**config.mk**
```make
export PLATFORM = ihp-sg13g2
export DESIGN_NAME = num_display_seq
export DESIGN_NICKNAME = d
export VERILOG_FILES = /design/src/rtl/num_display_seq.sv
export SDC_FILE = /design/constraint.sdc
export NUM_CORES = 1
export LEC_CHECK = 0
export ABC_AREA = 1
export ABC_CLOCK_PERIOD_IN_PS = 2000
export CAP_MARGIN = 20
export CORE_MARGIN = 30
export CORE_UTILIZATION = 35
export CTS_BUF_LIST = sg13g2_buf_8
export DETAILED_ROUTE_END_ITERATION = 8
export DONT_BUFFER_PORTS = 1
export PLACE_DENSITY = 0.58
export SYNTH_ARGS = -nofsm -noshare
export SYNTH_HDL_FRONTEND = slang
export SYNTH_SLANG_ARGS = --single-unit
```
**constraint.sdc**
```tcl
create_clock -name clk -period 2 [get_ports clk]
set_input_delay 0.6 -clock clk [delete_from_list [all_inputs] [get_ports clk]]
set_output_delay 0.6 -clock clk [all_outputs]
set_load 0.03 [all_outputs]
```
**src/rtl/num_display_seq.sv**
```systemverilog
// Sequencer between board switches/buttons and the 4-bit number display decoder:
// debounced digit capture into a small buffer, then timed playback with ready strobes.

module num_display_debounce #(
  parameter int DEBOUNCE_CYC = 4
) (
  input  logic clk,
  input  logic reset,
  input  logic btn,
  output logic press
);
  localparam int CNT_W = (DEBOUNCE_CYC > 2) ? $clog2(DEBOUNCE_CYC) : 1;

  logic             level;
  logic [CNT_W-1:0] run;

  // run counts consecutive samples that disagree with the accepted level;
  // any agreeing sample restarts it, so short glitches never flip the level.
  always_ff @(posedge clk) begin
    if (!reset) begin
      level <= 1'b0;
      run   <= '0;
      press <= 1'b0;
    end else begin
      press <= 1'b0;
      if (btn == level) begin
        run <= '0;
      end else if (run == CNT_W'(DEBOUNCE_CYC - 1)) begin
        level <= btn;
        run   <= '0;
        press <= btn;
      end else begin
        run <= run + CNT_W'(1);
      end
    end
  end
endmodule

module num_display_seq #(
  parameter int DEBOUNCE_CYC = 4,
  parameter int DWELL_CYC    = 8,
  parameter int DEPTH        = 4
) (
  input  logic                     clk,
  input  logic                     reset,
  input  logic [3:0]               sw,
  input  logic                     btn_enter,
  input  logic                     btn_play,
  output logic [3:0]               digit_out,
  output logic                     ready_out,
  output logic                     dec_reset,
  output logic [$clog2(DEPTH):0]   count,
  output logic                     busy,
  output logic                     err
);
  localparam int AW = $clog2(DEPTH);
  localparam int CW = AW + 1;
  localparam int DW = $clog2(DWELL_CYC);

  typedef enum logic [1:0] {IDLE, LOAD, HOLD, DONE} state_t;

  state_t          state;
  logic   [CW-1:0] index;
  logic   [CW-1:0] next_index;
  logic   [DW-1:0] dwell;
  logic   [3:0]    digits [DEPTH];
  logic            enter_p;
  logic            play_p;
  logic            accept_digit;

  num_display_debounce #(.DEBOUNCE_CYC(DEBOUNCE_CYC)) u_db_enter (
    .clk   (clk),
    .reset (reset),
    .btn   (btn_enter),
    .press (enter_p)
  );

  num_display_debounce #(.DEBOUNCE_CYC(DEBOUNCE_CYC)) u_db_play (
    .clk   (clk),
    .reset (reset),
    .btn   (btn_play),
    .press (play_p)
  );

  assign accept_digit = (state == IDLE) && enter_p && (sw <= 4'd9) && (count < CW'(DEPTH));
  assign next_index   = index + CW'(1);

  // Buffer holds data only; its contents are meaningless once count is cleared.
  always_ff @(posedge clk) begin
    if (reset && accept_digit) begin
      digits[count[AW-1:0]] <= sw;
    end
  end

  // Outputs are set on the edge entering a state, so LOAD's strobe and
  // DONE's decoder reset are visible during exactly those state cycles.
  always_ff @(posedge clk) begin
    if (!reset) begin
      state     <= IDLE;
      digit_out <= '0;
      ready_out <= 1'b0;
      dec_reset <= 1'b1;
      count     <= '0;
      busy      <= 1'b0;
      err       <= 1'b0;
      index     <= '0;
      dwell     <= '0;
    end else begin
      ready_out <= 1'b0;
      err       <= 1'b0;
      case (state)
        IDLE: begin
          dec_reset <= 1'b0;
          if (enter_p) begin
            if (accept_digit) begin
              count <= count + CW'(1);
            end else begin
              err <= 1'b1;
            end
          end else if (play_p) begin
            if (count == '0) begin
              err <= 1'b1;
            end else begin
              state     <= LOAD;
              index     <= '0;
              digit_out <= digits[0];
              ready_out <= 1'b1;
              busy      <= 1'b1;
            end
          end
        end
        LOAD: begin
          state <= HOLD;
          dwell <= '0;
        end
        HOLD: begin
          if (dwell == DW'(DWELL_CYC - 2)) begin
            index <= next_index;
            if (next_index < count) begin
              state     <= LOAD;
              digit_out <= digits[next_index[AW-1:0]];
              ready_out <= 1'b1;
            end else begin
              state     <= DONE;
              dec_reset <= 1'b1;
              digit_out <= '0;
            end
          end else begin
            dwell <= dwell + DW'(1);
          end
        end
        DONE: begin
          state     <= IDLE;
          dec_reset <= 1'b0;
          count     <= '0;
          index     <= '0;
          busy      <= 1'b0;
        end
        default: state <= IDLE;
      endcase
    end
  end
endmodule

```
Word-level counts from Yosys, hierarchy flattened
Memory sizes are Yosys's and may differ from the RTL's.
Cells that the tools add are included.
{ "classes": {"add_sub_neg": 5, "order_cmp": 3, "eq_ne": 16, "mux": 41, "bitwise_logic": 5, "n_reduce_logical": 26} }
{ "op_table": {"columns": ["cell", "count"], "rows": [
  ["two-way mux 3 bit", 7],
  ["two-way mux 4 bit", 5],
  ["two-way mux 1 bit", 16],
  ["inequality test 2 bit (second input constant)", 6],
  ["case mux 3 bit (2 select lines)", 2],
  ["OR reduction 3 bit", 4],
  ["two-way mux 2 bit", 5],
  ["AND reduction 5 bit", 2],
  ["adder 3 x 1 -> 3 bit (second input constant)", 3],
  ["case mux 3 bit (3 select lines)", 1],
  ["equality test 2 bit (second input constant)", 4],
  ["case mux 2 bit (4 select lines)", 1],
  ["case mux 4 bit (2 select lines)", 1],
  ["AND reduction 2 bit", 4],
  ["AND reduction 4 bit", 2],
  ["nonzero test 2 bit", 4],
  ["case mux 1 bit (2 select lines)", 3],
  ["AND reduction 3 bit", 2],
  ["NOT 1 bit", 5],
  ["adder 2 x 1 -> 2 bit (second input constant)", 2],
  ["<= comparator 4 bit (second input constant)", 1],
  ["logical AND 1 bit", 4],
  ["inequality test 2 x 1 -> 1 bit (second input constant)", 2],
  ["equality test 3 bit (second input constant)", 1],
  ["8 further kinds", 9]
]} }
{ "totals": {"reg_bits": 27, "mem_bits_rw": 16, "inputBits": 8, "out_inout_bits": 11, "mem_count": 1} }
{ "memory_table": {"columns": ["name", "words", "word_bits", "rd", "rd_clocked_by_memory_dff", "wr", "line", "text"], "rows": [
  ["digits", 4, 4, 2, 0, 1, "66", "logic [3:0] digits [DEPTH];"]
]} }

Depth between registers and ports, before layout
Gate-level depths: netlist (run 1).
{ "depth": {"depth_word": 7, "ltp_mapped": 10, "depth_no_buf": 10} }

By module
A second synthesis (run 1) with hierarchy kept.
{ "unflattened": {"hier_cells": 246, "area_unflattened_um2": 3824.8} }
{ "by_module_without_submodules": {"columns": ["module", "instances", "cells_each", "area_each_um2", "seq_area_each_um2"], "rows": [
  ["num_display_seq", 1, 210, 3200.6, 1714.6],
  ["num_display_debounce", 2, 18, 312.1, 196.0]
]} }

Worst setup path before layout (run 1)
Ideal clock, no wire load.
{ "synth_timing": {"path_type": "input-to-reg", "startpoint": "input port sw[1]", "endpoint": "memory digits[2][0]", "setup_ns": 0.129, "t_arrival_ns": 1.301, "t_required_ns": 1.871, "path_slack_ns": 0.570, "path_stages": 7, "cell_sequence": "inv_1 a21oi_2 nor4_2 nand2_2 nor3_2 nand2_1 o21ai_1"} }
{ "synth_between": {"elab_chain_cells": 6} }
{ "synth_rtl": {"columns": ["item", "line", "text"], "rows": [
  ["start: declaration", "46", "input logic [3:0] sw,"],
  ["<= comparator 4 bit", "85", "assign accept_digit = (state == IDLE) && enter_p && (sw <= 4'd9) && (count < CW'(DEPTH));"],
  ["logical AND 1 bit (2 in series)", "85", null],
  ["logical AND 1 bit", "90", "if (reset && accept_digit) begin"],
  ["two-way mux 1 bit", "90", null],
  ["two-way mux 1 bit (implied by the code)", "91", "digits[count[AW-1:0]] <= sw;"],
  ["end: declaration", "66", null]
]} }
No other way between the ends.

Worst setup path after layout (run 1)
{ "layout_timing": {"startpoint": "input port sw[1]", "endpoint": "memory digits[1][2]"} }
The elaborated chain is that of the path after synthesis.

==> summary.md, run 1 <==
| Metric | Value |
|---|---|
| Worst Max-Slew Pin Slew | `0.277 ns` |
| GPL Wtd Cong | `between 0.4 and 0.5` |
| CP cell instances | `inv_1 > a21oi_2 > nor4_2 > nand2_2 > nor3_2 > nand2_1 > o21ai_1` |
| Register share of total power | `between 60% and 70%` |
| CP max FO | `8` |
| Status | `finished clean` |
| Hold Violations, Final | `0` |
| Routed vias | `roughly 1700` |
| Max IR drop VDD | `between 10000 and 15000 uV` |
| Vias/cell | `approximately 5.5` |
| Dpl hpwl | `approximately 5 mm` |
| First-pass GRT wire length | `roughly 11 mm` |
| Critical path depth | `7` |
| Pre-CTS WS | `between 0.3 and 0.4 ns` |
| Routed WL per cell | `roughly 21 microns` |
| Clk Latency, worst-skew pair | `about 0.18 ns` |
| Int Pwr | `1560 uW` |
| Die ar. | `roughly 27000 sq um` |
| Root Buffer | `buf_8` |
| Synth top area share | `a little under three fifths` |
| All-Layer GR Usage | `between 3 and 4%` |
| Setup slack, reg-to-reg | `roughly 0.69 ns` |
| Sw power | `309 uW` |
| Antenna viol nets, final | `0` |
| Mapped Cells | `~250` |
| Well-Tap Cells | `0` |
| Rows | `27` |
| Leak | `approximately 0.40 uW` |
| CP max stage delay | `0.23 ns` |
| Clk_skew | `0.00498 ns` |
| Setup crit start | `sw[1]` |
| Area grow syn2layout | `13.7%` |
| Max-slew violations | `0` |
| Setup-failing EPs final | `0` |
| Initial Util | `35.9%` |
| H-tree depth | `3` |
| Worst r2r src | `count[0]` |
| #FFs+latches synth | `43` |
| CTS resizes | `0` |
| Reg2Reg Depth | `9` |
| Number of max-cap violations | `0` |
| Startpoint types | `input pin` |
| Setup_tns | `0 ns` |
| Initial antenna violation count | `0` |
| Share of cells above drive strength 1 | `between 7 and 8%` |
| I/O pin total | `19` |
| Post-layout min period | `approximately 1.4 ns` |
| IO buf count | `0` |
| Highest-delay cell along the critical path | `nor4_2` |
| Longest Clk Path Bufs | `2` |
| Critical path buffer and inverter count | `1` |
| TritonCTS buffer count | `9` |
| Crit. End Element | `flip-flop` |
| Top Usage Layer GRT | `Metal2` |
| Max Freq | `slightly below 0.7 GHz` |
| Syn avg cell area | `~15 sq um` |
| Worst EP required | `~2 ns` |
| GRT Metal4 Usage | `0%` |
| Largest net degree at the start of global routing | `19` |
| Synth unique cells | `25` |
| HP Class | `flip-flop to flip-flop` |
| Final Cycle Share | `between 70 and 80%` |
| Hold path cells | `1` |
| Core ar. | `10600 sq um` |
| Hold_sp | `u_db_play.run[0]` |
| Vias in the first global route | `approximately 1700` |
| Sw frac | `between 10% and 20%` |
| TritonCTS clock tree | `done` |
| Final worst setup slack | `approximately 0.56 ns` |
| Number of DRC violations after detailed-routing iteration 0 | `75` |
| DP Cell Count | `290` |
| Largest area contributor in the netlist | `dfrbpq_1` |
| Crit path kind | `input pin to flip-flop` |
| Max-fanout violation count | `0` |
| Die width | `164 microns` |
| Sink Count | `43` |
| CTS clk-pin slew, worst paths | `approximately 0.03 ns` |
| Combinational Power Share | `about 4.1%` |
| Final nets | `between 300 and 400` |
| Die Ht | `164 microns` |
| Global Route Metal3 Usage | `6.02%` |
| Power per cell area | `434 nW/um^2` |
| Mapped cell area | `around 3800 sq um` |
| RSZ-0062 raised after global routing | `false` |
| Worst endpoint data arrival time | `1.48 ns` |
| Finished Layout Cells | `about 300` |
| Register area share after synthesis | `between 50 and 60%` |
| Slew headroom | `roughly nine tenths` |
| Area contributors post-synth | `dfrbpq_1 (55%), nand2_1 (8.6%), o21ai_1 (6.2%)` |
| # Post-CTS Setup Buffers | `0` |
| DRC | `0` |
| Finished Core Util | `40.8%` |
| Metal2 usage | `between 8 and 9%` |
| Overflow after GRT | `0` |
| Clk pwr share | `between 30 and 40%` |
| Total Wirelength | `~6.5 mm` |
| Top delay family on crit path | `simple AND/OR/NAND/NOR gates` |
| Hold Buf Count CTS | `0` |
| Antenna cell count | `0` |
| First-pass DRT Iterations | `4` |
| YS warnings | `1` |
## cells in the final DEF, fill, tap and decap left out, types with 3 or more instances in the layout
cell / Yosys / final
dfrbpq_1: 43 / 43
tiehi: 1 / 43
o21ai_1: 26 / 26
nor3_1: 7 / 7
a21oi_1: 15 / 15
nor4_1: 3 / 3
nor2_1: 24 / 24
nand2_2: 5 / 5
inv_1: 36 / 41
buf_8: 1 / 9
nand3_1: 21 / 21
buf_1: 3 / 4
nor2b_1: 4 / 4
nand2_1: 45 / 45
## cell type report
type	instances	area, sq um
inverters	38	218
multi-input cells	162	1410
flip-flops and latches	43	2110
repair buffers	4	29.0
tie cells	43	312
clock inverters	5	27.2
fillers	687	6260
clock buffers	9	212
## through the flow
stage / hold slack (ns) / area (sq um) / power [uW]
floorplan: 0.244 / 4100 / 1300
global placement: 0.260 / 4080 / 1310
detailed placement: 0.257 / 4080 / 1310
CTS: 0.266 / 4320 / 1890
global route: 0.289 / 4320 / 1940
finish: 0.264 / 4320 / 1870
## logic make-up after synthesis
kind of cell / synth area share [%]
buffers and inverters: 7.16
AOI/OAI and AO/OA: 10.5
xor gates and xnor gates: 0.764
other: 0.191
DFF: 55.4
and+or+nand+nor: 26.0
## sequential cells by signal (all words and copies together), names as in the netlist
| register | count |
|---|---|
| index | 3 |
| u_db_enter.run | 2 |
| u_db_play.level | 1 |
| busy | 1 |
| u_db_enter.level | 1 |
| u_db_enter.press | 1 |
| count | 3 |
| dwell | 3 |
| state | 2 |
| dec_reset | 1 |
| digit_out | 4 |
| err | 1 |
| u_db_play.press | 1 |
| digits | 16 |
| ready_out | 1 |
| u_db_play.run | 2 |
## worst reg2reg max path, delay by kind of cell, from the launching register on
| family | cells | stage delay, ns |
|---|---|---|
| and+or+nand+nor | 7 | 0.67 |
| DFF | 1 | 0.34 |
| buffers and inverters | 1 | 0.12 |
| AOI/OAI and AO/OA | 1 | 0.07 |
## final timing paths
check                endpoint
max              digits[1][2]
min          u_db_play.run[0]
max reg2reg      digit_out[2]
min reg2reg  u_db_play.run[0]
## power groups by stage
| stage | clock network [uW] | logic [uW] | registers, uW |
|---|---|---|---|
| 5_1_grt | 620 | 90.9 | 1230 |
| 6_report | 569 | 77.1 | 1230 |
| 4_1_cts | 589 | 76.3 | 1230 |
| 3_5_place_dp | 0 | 75.7 | 1240 |
| 2_1_floorplan | 0 | 64.5 | 1230 |
| 3_3_place_gp | 0 | 75.4 | 1240 |
## synth_stat cells, drive strengths merged
cell type / instances
nand2: 50
dfrbpq: 43
inv: 38
nor2: 26
o21ai: 26
nand3: 21
a21oi: 16
nor3: 9
buf: 5
nor2b: 4
nor4: 4
xor2: 2
a22oi: 1
nand2b: 1
or2: 1
or3: 1
tiehi: 1
## per-layer routing
| metal | routed length (microns) | vias up |
|---|---|---|
| Metal2 | 3440 | 745 |
| Metal5 | 0 | - |
| Metal4 | 103 | 0 |
| Metal3 | 2940 | 16 |
| Metal1 | - | 902 |
Note: power is estimated with default switching activity, not from simulation.
==> inputs of run 2 (changes only) <==
==> config.mk (replaced) <==
export PLATFORM = ihp-sg13g2
export DESIGN_NAME = num_display_seq
export DESIGN_NICKNAME = d
export VERILOG_FILES = /design/src/rtl/num_display_seq.sv
export SDC_FILE = /design/constraint.sdc
export NUM_CORES = 1
export LEC_CHECK = 0
export ABC_AREA = 0
export ABC_CLOCK_PERIOD_IN_PS = 1250
export CAP_MARGIN = 20
export CORE_MARGIN = 30
export CORE_UTILIZATION = 35
export CTS_BUF_LIST = sg13g2_buf_8
export DETAILED_ROUTE_END_ITERATION = 8
export DONT_BUFFER_PORTS = 1
export PLACE_DENSITY = 0.59
export SYNTH_ARGS = -nofsm -noshare
export SYNTH_HDL_FRONTEND = slang
export SYNTH_SLANG_ARGS = --single-unit
==> constraint.sdc (replaced) <==
create_clock -name clk -period 1.25 [get_ports clk]
set_input_delay 0.375 -clock clk [delete_from_list [all_inputs] [get_ports clk]]
set_output_delay 0.375 -clock clk [all_outputs]
set_load 0.03 [all_outputs]
==> run 2 against run 1 <==
Total power rose by 52%. Clock-buffer cell count stayed put. Worst hold slack improved by 0.019 ns. Utilization rose by 1.6 points. First-iteration DRC count is 32% lower. Sequential power grew 54%. Global-route usage decreased by 0.17 points. Worst setup slack lost 0.47 ns. Critical endpoint is now digit_out[1]. Highest routed layer unchanged.
==> summary.md, run 2 <==
| Metric | Value |
|---|---|
| RSZ-0062 raised after global routing | `false` |
| Initial Util | `36.2% (+0.28 points)` |
| DP Cell Count | `261 (-10%)` |
| Synth top area share | `54.8% (-0.68 points)` |
| Most instantiated cells after synthesis | `dfrbpq_1 (43), mux2_1 (20), nand2_1 (19), o21ai_1 (18), a21oi_1 (15)` |
| Clk_skew | `0.00328 ns (-0.00169 ns)` |
| Slew headroom | `88.3% (-0.62 points)` |
| Syn avg cell area | `18.4 sq um (+21%)` |
| Setup_tns | `0 ns (unchanged)` |
| Worst r2r src | `count[0]` |
| All-Layer GR Usage | `3.42% (-0.17 points)` |
| Max FFs per register | `16 (unchanged)` |
| Antenna cell count | `0 (unchanged)` |
| Number of max-cap violations | `0 (unchanged)` |
| Total Wirelength | `6.34 mm (-2.3%)` |
| Largest area contributor in the netlist | `dfrbpq_1` |
| Most common cell in the netlist | `dfrbpq_1` |
| First-pass DRT Iterations | `4 (unchanged)` |
| Mapped Cells | `209 (-16%)` |
| Status | `finished clean` |
| Largest net degree at the start of global routing | `15 (-4)` |
| Routed vias | `1575 (-5.3%)` |
| Hold_sp | `u_db_play.level` |
| Final nets | `284 (-8.1%)` |
| First-pass GRT wire length | `10.0 mm (-5.8%)` |
| Clk Latency, worst-skew pair | `0.17 ns (about the same)` |
| Fillers | `660 (-3.9%)` |
| Vias in the first global route | `1584 (-8.8%)` |
| IO buf count | `0 (unchanged)` |
| Commonest cells after routing, fill and taps aside | `dfrbpq_1 (43), tiehi (43), mux2_1 (20)` |
| Rows | `27 (unchanged)` |
| Crit. End Element | `flip-flop` |
| Worst Hold Slack | `0.282 ns (+0.0188 ns)` |
| Die Ht | `165 microns (+0.39%)` |
| Core ar. | `10600 sq um (+0.46%)` |
| Die ar. | `27200 sq um (+0.79%)` |
| YS warnings | `1 (unchanged)` |
| CP max FO | `5 (-3)` |
| Setup-failing EPs final | `0 (unchanged)` |
| Max IR drop VDD | `4950 uV (-51%)` |
| Root Buffer | `buf_8` |
| Hold path cells | `1 (unchanged)` |
| Area grow syn2layout | `17.3%` |
| Sink Count | `43 (unchanged)` |
| Routed WL per cell | `22.7 microns (+6.5%)` |
| Setup slack, reg-to-reg | `0.09 ns (-0.60 ns)` |
| Startpoint types | `flip-flop` |
| Antenna viol nets, final | `0 (unchanged)` |
| Vias/cell | `5.65 (+3.2%)` |
| Longest Clk Path Bufs | `2 (unchanged)` |
| Leak | `0.399 uW (-0.70%)` |
| Register area share after synthesis | `54.8% (-0.68 points)` |
| Hold EP | `u_db_play.press` |
| I/O pin total | `19 (unchanged)` |
| Overflow after GRT | `0 (unchanged)` |
| CTS clk-pin slew, worst paths | `0.03 ns (about the same)` |
| Well-Tap Cells | `0 (unchanged)` |
| Mapped cell area | `3850 sq um (+1.2%)` |
| DRC | `0 (unchanged)` |
| Main synth FF type | `dfrbpq_1` |
| Share of cells above drive strength 1 | `7.53% (-0.039 points)` |
| Finished Layout Cells | `279 (-8.2%)` |
| H-tree depth | `3 (unchanged)` |
| Max Freq | `~0.86 GHz` |
| Worst EP required | `1.29 ns (-0.74 ns)` |
| Power per cell area | `629 nW/um^2 (+45%)` |
| Worst endpoint data arrival time | `1.20 ns (-0.28 ns)` |
| Area contributors post-synth | `dfrbpq_1 (55%), mux2_1 (9.4%), o21ai_1 (4.2%)` |
| Number of DRC violations after detailed-routing iteration 0 | `51 (-32%)` |
| Hold Violations, Final | `0 (unchanged)` |
| Max-fanout violation count | `0 (unchanged)` |
| TritonCTS clock tree | `done` |
| CTS resizes | `0 (unchanged)` |
| Max-slew violations | `0 (unchanged)` |
| Dpl hpwl | `4.78 mm (-3.9%)` |
| HP Class | `flip-flop to flip-flop` |
| Post-layout min period | `1.16 ns` |
| Initial antenna violation count | `0 (unchanged)` |
| R2R Path End | `digit_out[1]` |
| #FFs+latches synth | `43 (unchanged)` |
| Synth unique cells | `32 (+28%)` |
| GPL Wtd Cong | `0.473 (+0.42%)` |
| Crit path kind | `flip-flop to flip-flop` |
| Worst Max-Slew Pin Slew | `0.293 ns (+0.0154 ns)` |
| Final Cycle Share | `93.1%` |
| Die width | `165 microns (+0.39%)` |
| TritonCTS buffer count | `9 (unchanged)` |
| Reg2Reg Depth | `6 (-3)` |
-- run 2: metal layers --
layer	track usage, %	up-vias	wire, microns
Metal1	-	869	-
Metal2	8.47	689	3320
Metal3	5.53	17	2980
Metal4	0	0	42
Metal5	0	-	0
-- run 2: power by group --
group          total, uW  switching (uW)  internal (uW)
clock                901             360            541
combinational       37.8            25.8           12.0
sequential          1900            13.5           1880
total               2840             400           2440
-- run 2: timing repair --
action,in CTS,in global routing
hold buffers,0,0
setup buffers,0,4
setup endpoints to repair,0,1
-- run 2: how the worst max path moves through the flow --
stage / startpoint / to / slack (ns)
2_1_floorplan: sw[2] / digits[0][0] / 0.01
3_3_place_gp: sw[2] / digits[0][0] / -0.01
3_5_place_dp: sw[2] / digits[0][3] / -0.03
4_1_cts: count[2] / digit_out[1] / 0.07
5_1_grt: count[0] / digit_out[1] / 0.003
6_report: count[0] / digit_out[1] / 0.09
-- run 2: cell families after synthesis --
| kind of cell | after synthesis | share of synthesized area (%) |
|---|---|---|
| buffers and inverters | 20 | 4.01 |
| other | 1 | 0.189 |
| AOI/OAI and AO/OA | 46 | 11.6 |
| DFF | 43 | 54.8 |
| xor gates and xnor gates | 6 | 2.26 |
| and+or+nand+nor | 73 | 17.7 |
| muxes | 20 | 9.43 |
-- run 2: layout make-up --
class / count / area, sq um / area share, %
repair buffers: 21 / 203 / 4.51
clock inverters: 5 / 27.2 / 0.603
inverters: 13 / 70.8 / 1.57
multi-input cells: 145 / 1580 / 35.0
clock buffers: 9 / 212 / 4.71
flip-flops and latches: 43 / 2110 / 46.7
tie cells: 43 / 312 / 6.92
-- run 2: worst max-delay path, cell delays in order (launching register included) --
cell      delay, ns
dfrbpq_1       0.22
nand2b_1       0.12
a21oi_1        0.08
o21ai_1        0.21
nand4_1        0.14
buf_1          0.14
o21ai_1        0.12
-- run 2: stage by stage --
step | instance area [sq um] | utilization, % | worst slack [ns] | power (uW)
finish | 4510 | 42.4 | 0.0862 | 2840
global placement | 4240 | 39.9 | -0.0138 | 1950
global route | 4510 | 42.4 | 0.00306 | 2910
CTS | 4480 | 42.2 | 0.0704 | 2860
detailed placement | 4240 | 39.9 | -0.0251 | 1950
floorplan | 4150 | - | 0.00968 | 1950
==> inputs of run 3 (changes only) <==
--- a/config.mk
+++ b/config.mk
@@ -13,6 +13,7 @@
 export CTS_BUF_LIST = sg13g2_buf_8
 export DETAILED_ROUTE_END_ITERATION = 8
 export DONT_BUFFER_PORTS = 1
+export MAX_ROUTING_LAYER = Metal4
 export PLACE_DENSITY = 0.59
 export SYNTH_ARGS = -nofsm -noshare
 export SYNTH_HDL_FRONTEND = slang
==> run 3 against run 2 <==
Non-clock buffer count stayed put. Clock skew is 0.0012 ns higher. Die area stayed put. Worst hold slack hardly changed. Fmax is 0.63% lower.
==> summary.md, run 3 (same netlist as run 2, synthesis figures left out) <==
| Metric | Value |
|---|---|
| Status | `finished clean` |
| Root Buffer | `buf_8` |
| DRC | `0 (unchanged)` |
| Critical path buffer and inverter count | `1 (unchanged)` |
| Pre-CTS WS | `-0.0251 ns (unchanged)` |
| Worst endpoint data arrival time | `1.21 ns (about the same)` |
| Max IR drop VDD | `4970 uV (+0.50%)` |
| Final Cycle Share | `93.7% (+0.59 points)` |
| Max-fanout violation count | `0 (unchanged)` |
| CTS resizes | `0 (unchanged)` |
| Initial Util | `36.2% (unchanged)` |
| Crit. End Element | `flip-flop` |
| Die Ht | `165 microns (unchanged)` |
| Die width | `165 microns (unchanged)` |
| Worst EP required | `1.28 ns (about the same)` |
| IO buf count | `0 (unchanged)` |
| Area grow syn2layout | `17.3% (unchanged)` |
| First-pass DRT Iterations | `4 (unchanged)` |
| I/O pin total | `19 (unchanged)` |
| Rows | `27 (unchanged)` |
| # Post-CTS Setup Buffers | `0 (unchanged)` |
| RSZ-0062 raised after global routing | `false` |
| CTS clk-pin slew, worst paths | `0.03 ns (about the same)` |
| Fillers | `660 (unchanged)` |
| Antenna viol nets, final | `0 (unchanged)` |
| Overflow after GRT | `0 (unchanged)` |
| All-Layer GR Usage | `4.72% (+1.3 points)` |
| Die ar. | `27200 sq um (unchanged)` |
| Clk Latency, worst-skew pair | `0.17 ns (about the same)` |
| Total Wirelength | `6.36 mm (+0.36%)` |
| Max-slew violations | `0 (unchanged)` |
| Initial antenna violation count | `0 (unchanged)` |
| Final nets | `284 (unchanged)` |
| Number of DRC violations after detailed-routing iteration 0 | `49 (-3.9%)` |
| Routed WL per cell | `22.8 microns (+0.36%)` |
| Vias in the first global route | `1588 (+0.25%)` |
| Routed vias | `1570 (-0.32%)` |
| Largest net degree at the start of global routing | `15 (unchanged)` |
| GPL Wtd Cong | `0.581 (+23%)` |
| CP max stage delay | `0.22 ns (about the same)` |
| Total Power | `2840 uW (about the same)` |
| Slew headroom | `87.8% (-0.55 points)` |
| Post-route cell area | `4510 sq um (unchanged)` |
| First-pass GRT wire length | `10.0 mm (about the same)` |
| Leak | `0.399 uW (unchanged)` |
| TritonCTS buffer count | `9 (unchanged)` |
| Power per cell area | `629 nW/um^2 (about the same)` |
| Final worst setup slack | `0.0788 ns (-0.00734 ns)` |
| Commonest cells after routing, fill and taps aside | `dfrbpq_1 (43), tiehi (43), mux2_1 (20)` |
| Placed cell area | `4240 sq um (unchanged)` |
| Hold Violations, Final | `0 (unchanged)` |
| Sink Count | `43 (unchanged)` |
| Post-layout min period | `1.17 ns (+0.00734 ns)` |
| TritonCTS clock tree | `done` |
| Crit path kind | `flip-flop to flip-flop` |
| Most used cell, CP | `o21ai_1` |
| Top delay family on crit path | `compound AO/OA/AOI/OAI gates` |
| HP Class | `flip-flop to flip-flop` |
| Worst Max-Slew Pin Slew | `0.306 ns (+0.0138 ns)` |
| Number of max-cap violations | `0 (unchanged)` |
| Setup-failing EPs final | `0 (unchanged)` |
| Finished Core Util | `42.4% (unchanged)` |
| Highest-delay cell along the critical path | `dfrbpq_1` |
| Share of cells above drive strength 1 | `7.53% (unchanged)` |
| Vias/cell | `5.63 (-0.32%)` |
| Clk_skew | `0.00447 ns (+0.00119 ns)` |
| CP cell instances | `nand2b_1 > a21oi_1 > o21ai_1 > nand4_1 > buf_1 > o21ai_1` |
| Longest Clk Path Bufs | `2 (unchanged)` |
| Max Freq | `0.854 GHz (-0.63%)` |
| H-tree depth | `3 (unchanged)` |
| Startpoint types | `flip-flop` |
| Core ar. | `10600 sq um (unchanged)` |
| Dpl hpwl | `4.78 mm (unchanged)` |
| CP max FO | `5 (unchanged)` |
| Max FFs per register | `16 (unchanged)` |
| Well-Tap Cells | `0 (unchanged)` |
| Hold Buf Count CTS | `0 (unchanged)` |
| Antenna cell count | `0 (unchanged)` |
| Setup_tns | `0 ns (unchanged)` |
## run 3: cell counts in the layout (fill, tap and decap cells not counted)
Identical to the previous run, type by type.
## run 3: routing by layer
metal	up-vias	GRT usage, %	routed length [microns]
Metal5	-	-	0
Metal3	12	5.61	2990
Metal1	867	-	-
Metal2	691	8.30	3340
Metal4	0	0	33
## run 3: path summary, 6_finish.rpt
kind                         start          endpoint  slack (ns)  cells past startpoint
setup / recovery          count[0]      digit_out[1]        0.08                      6
hold / removal    u_db_enter.level  u_db_enter.press        0.28                      1
setup reg to reg          count[0]      digit_out[1]        0.08                      6
hold reg to reg   u_db_enter.level  u_db_enter.press        0.28                      1
## run 3: layout make-up
class	instances	area (sq um)	share of cell area, %
flip-flops and latches	43	2110	46.7
multi-input cells	145	1580	35.0
tie cells	43	312	6.92
clock buffers	9	212	4.71
repair buffers	21	203	4.51
inverters	13	70.8	1.57
clock inverters	5	27.2	0.603
## run 3: stage by stage
stage / hold WS, ns / std cells
detailed placement: 0.275 / 261
finish: 0.283 / 279
CTS: 0.277 / 275
global route: 0.273 / 279
global placement: 0.268 / 261
floorplan: 0.260 / 251
## run 3: power breakdown
group	total [uW]	switching [uW]	internal, uW
combinational	38.0	26.0	12.0
clock	900	359	541
sequential	1900	13.6	1880
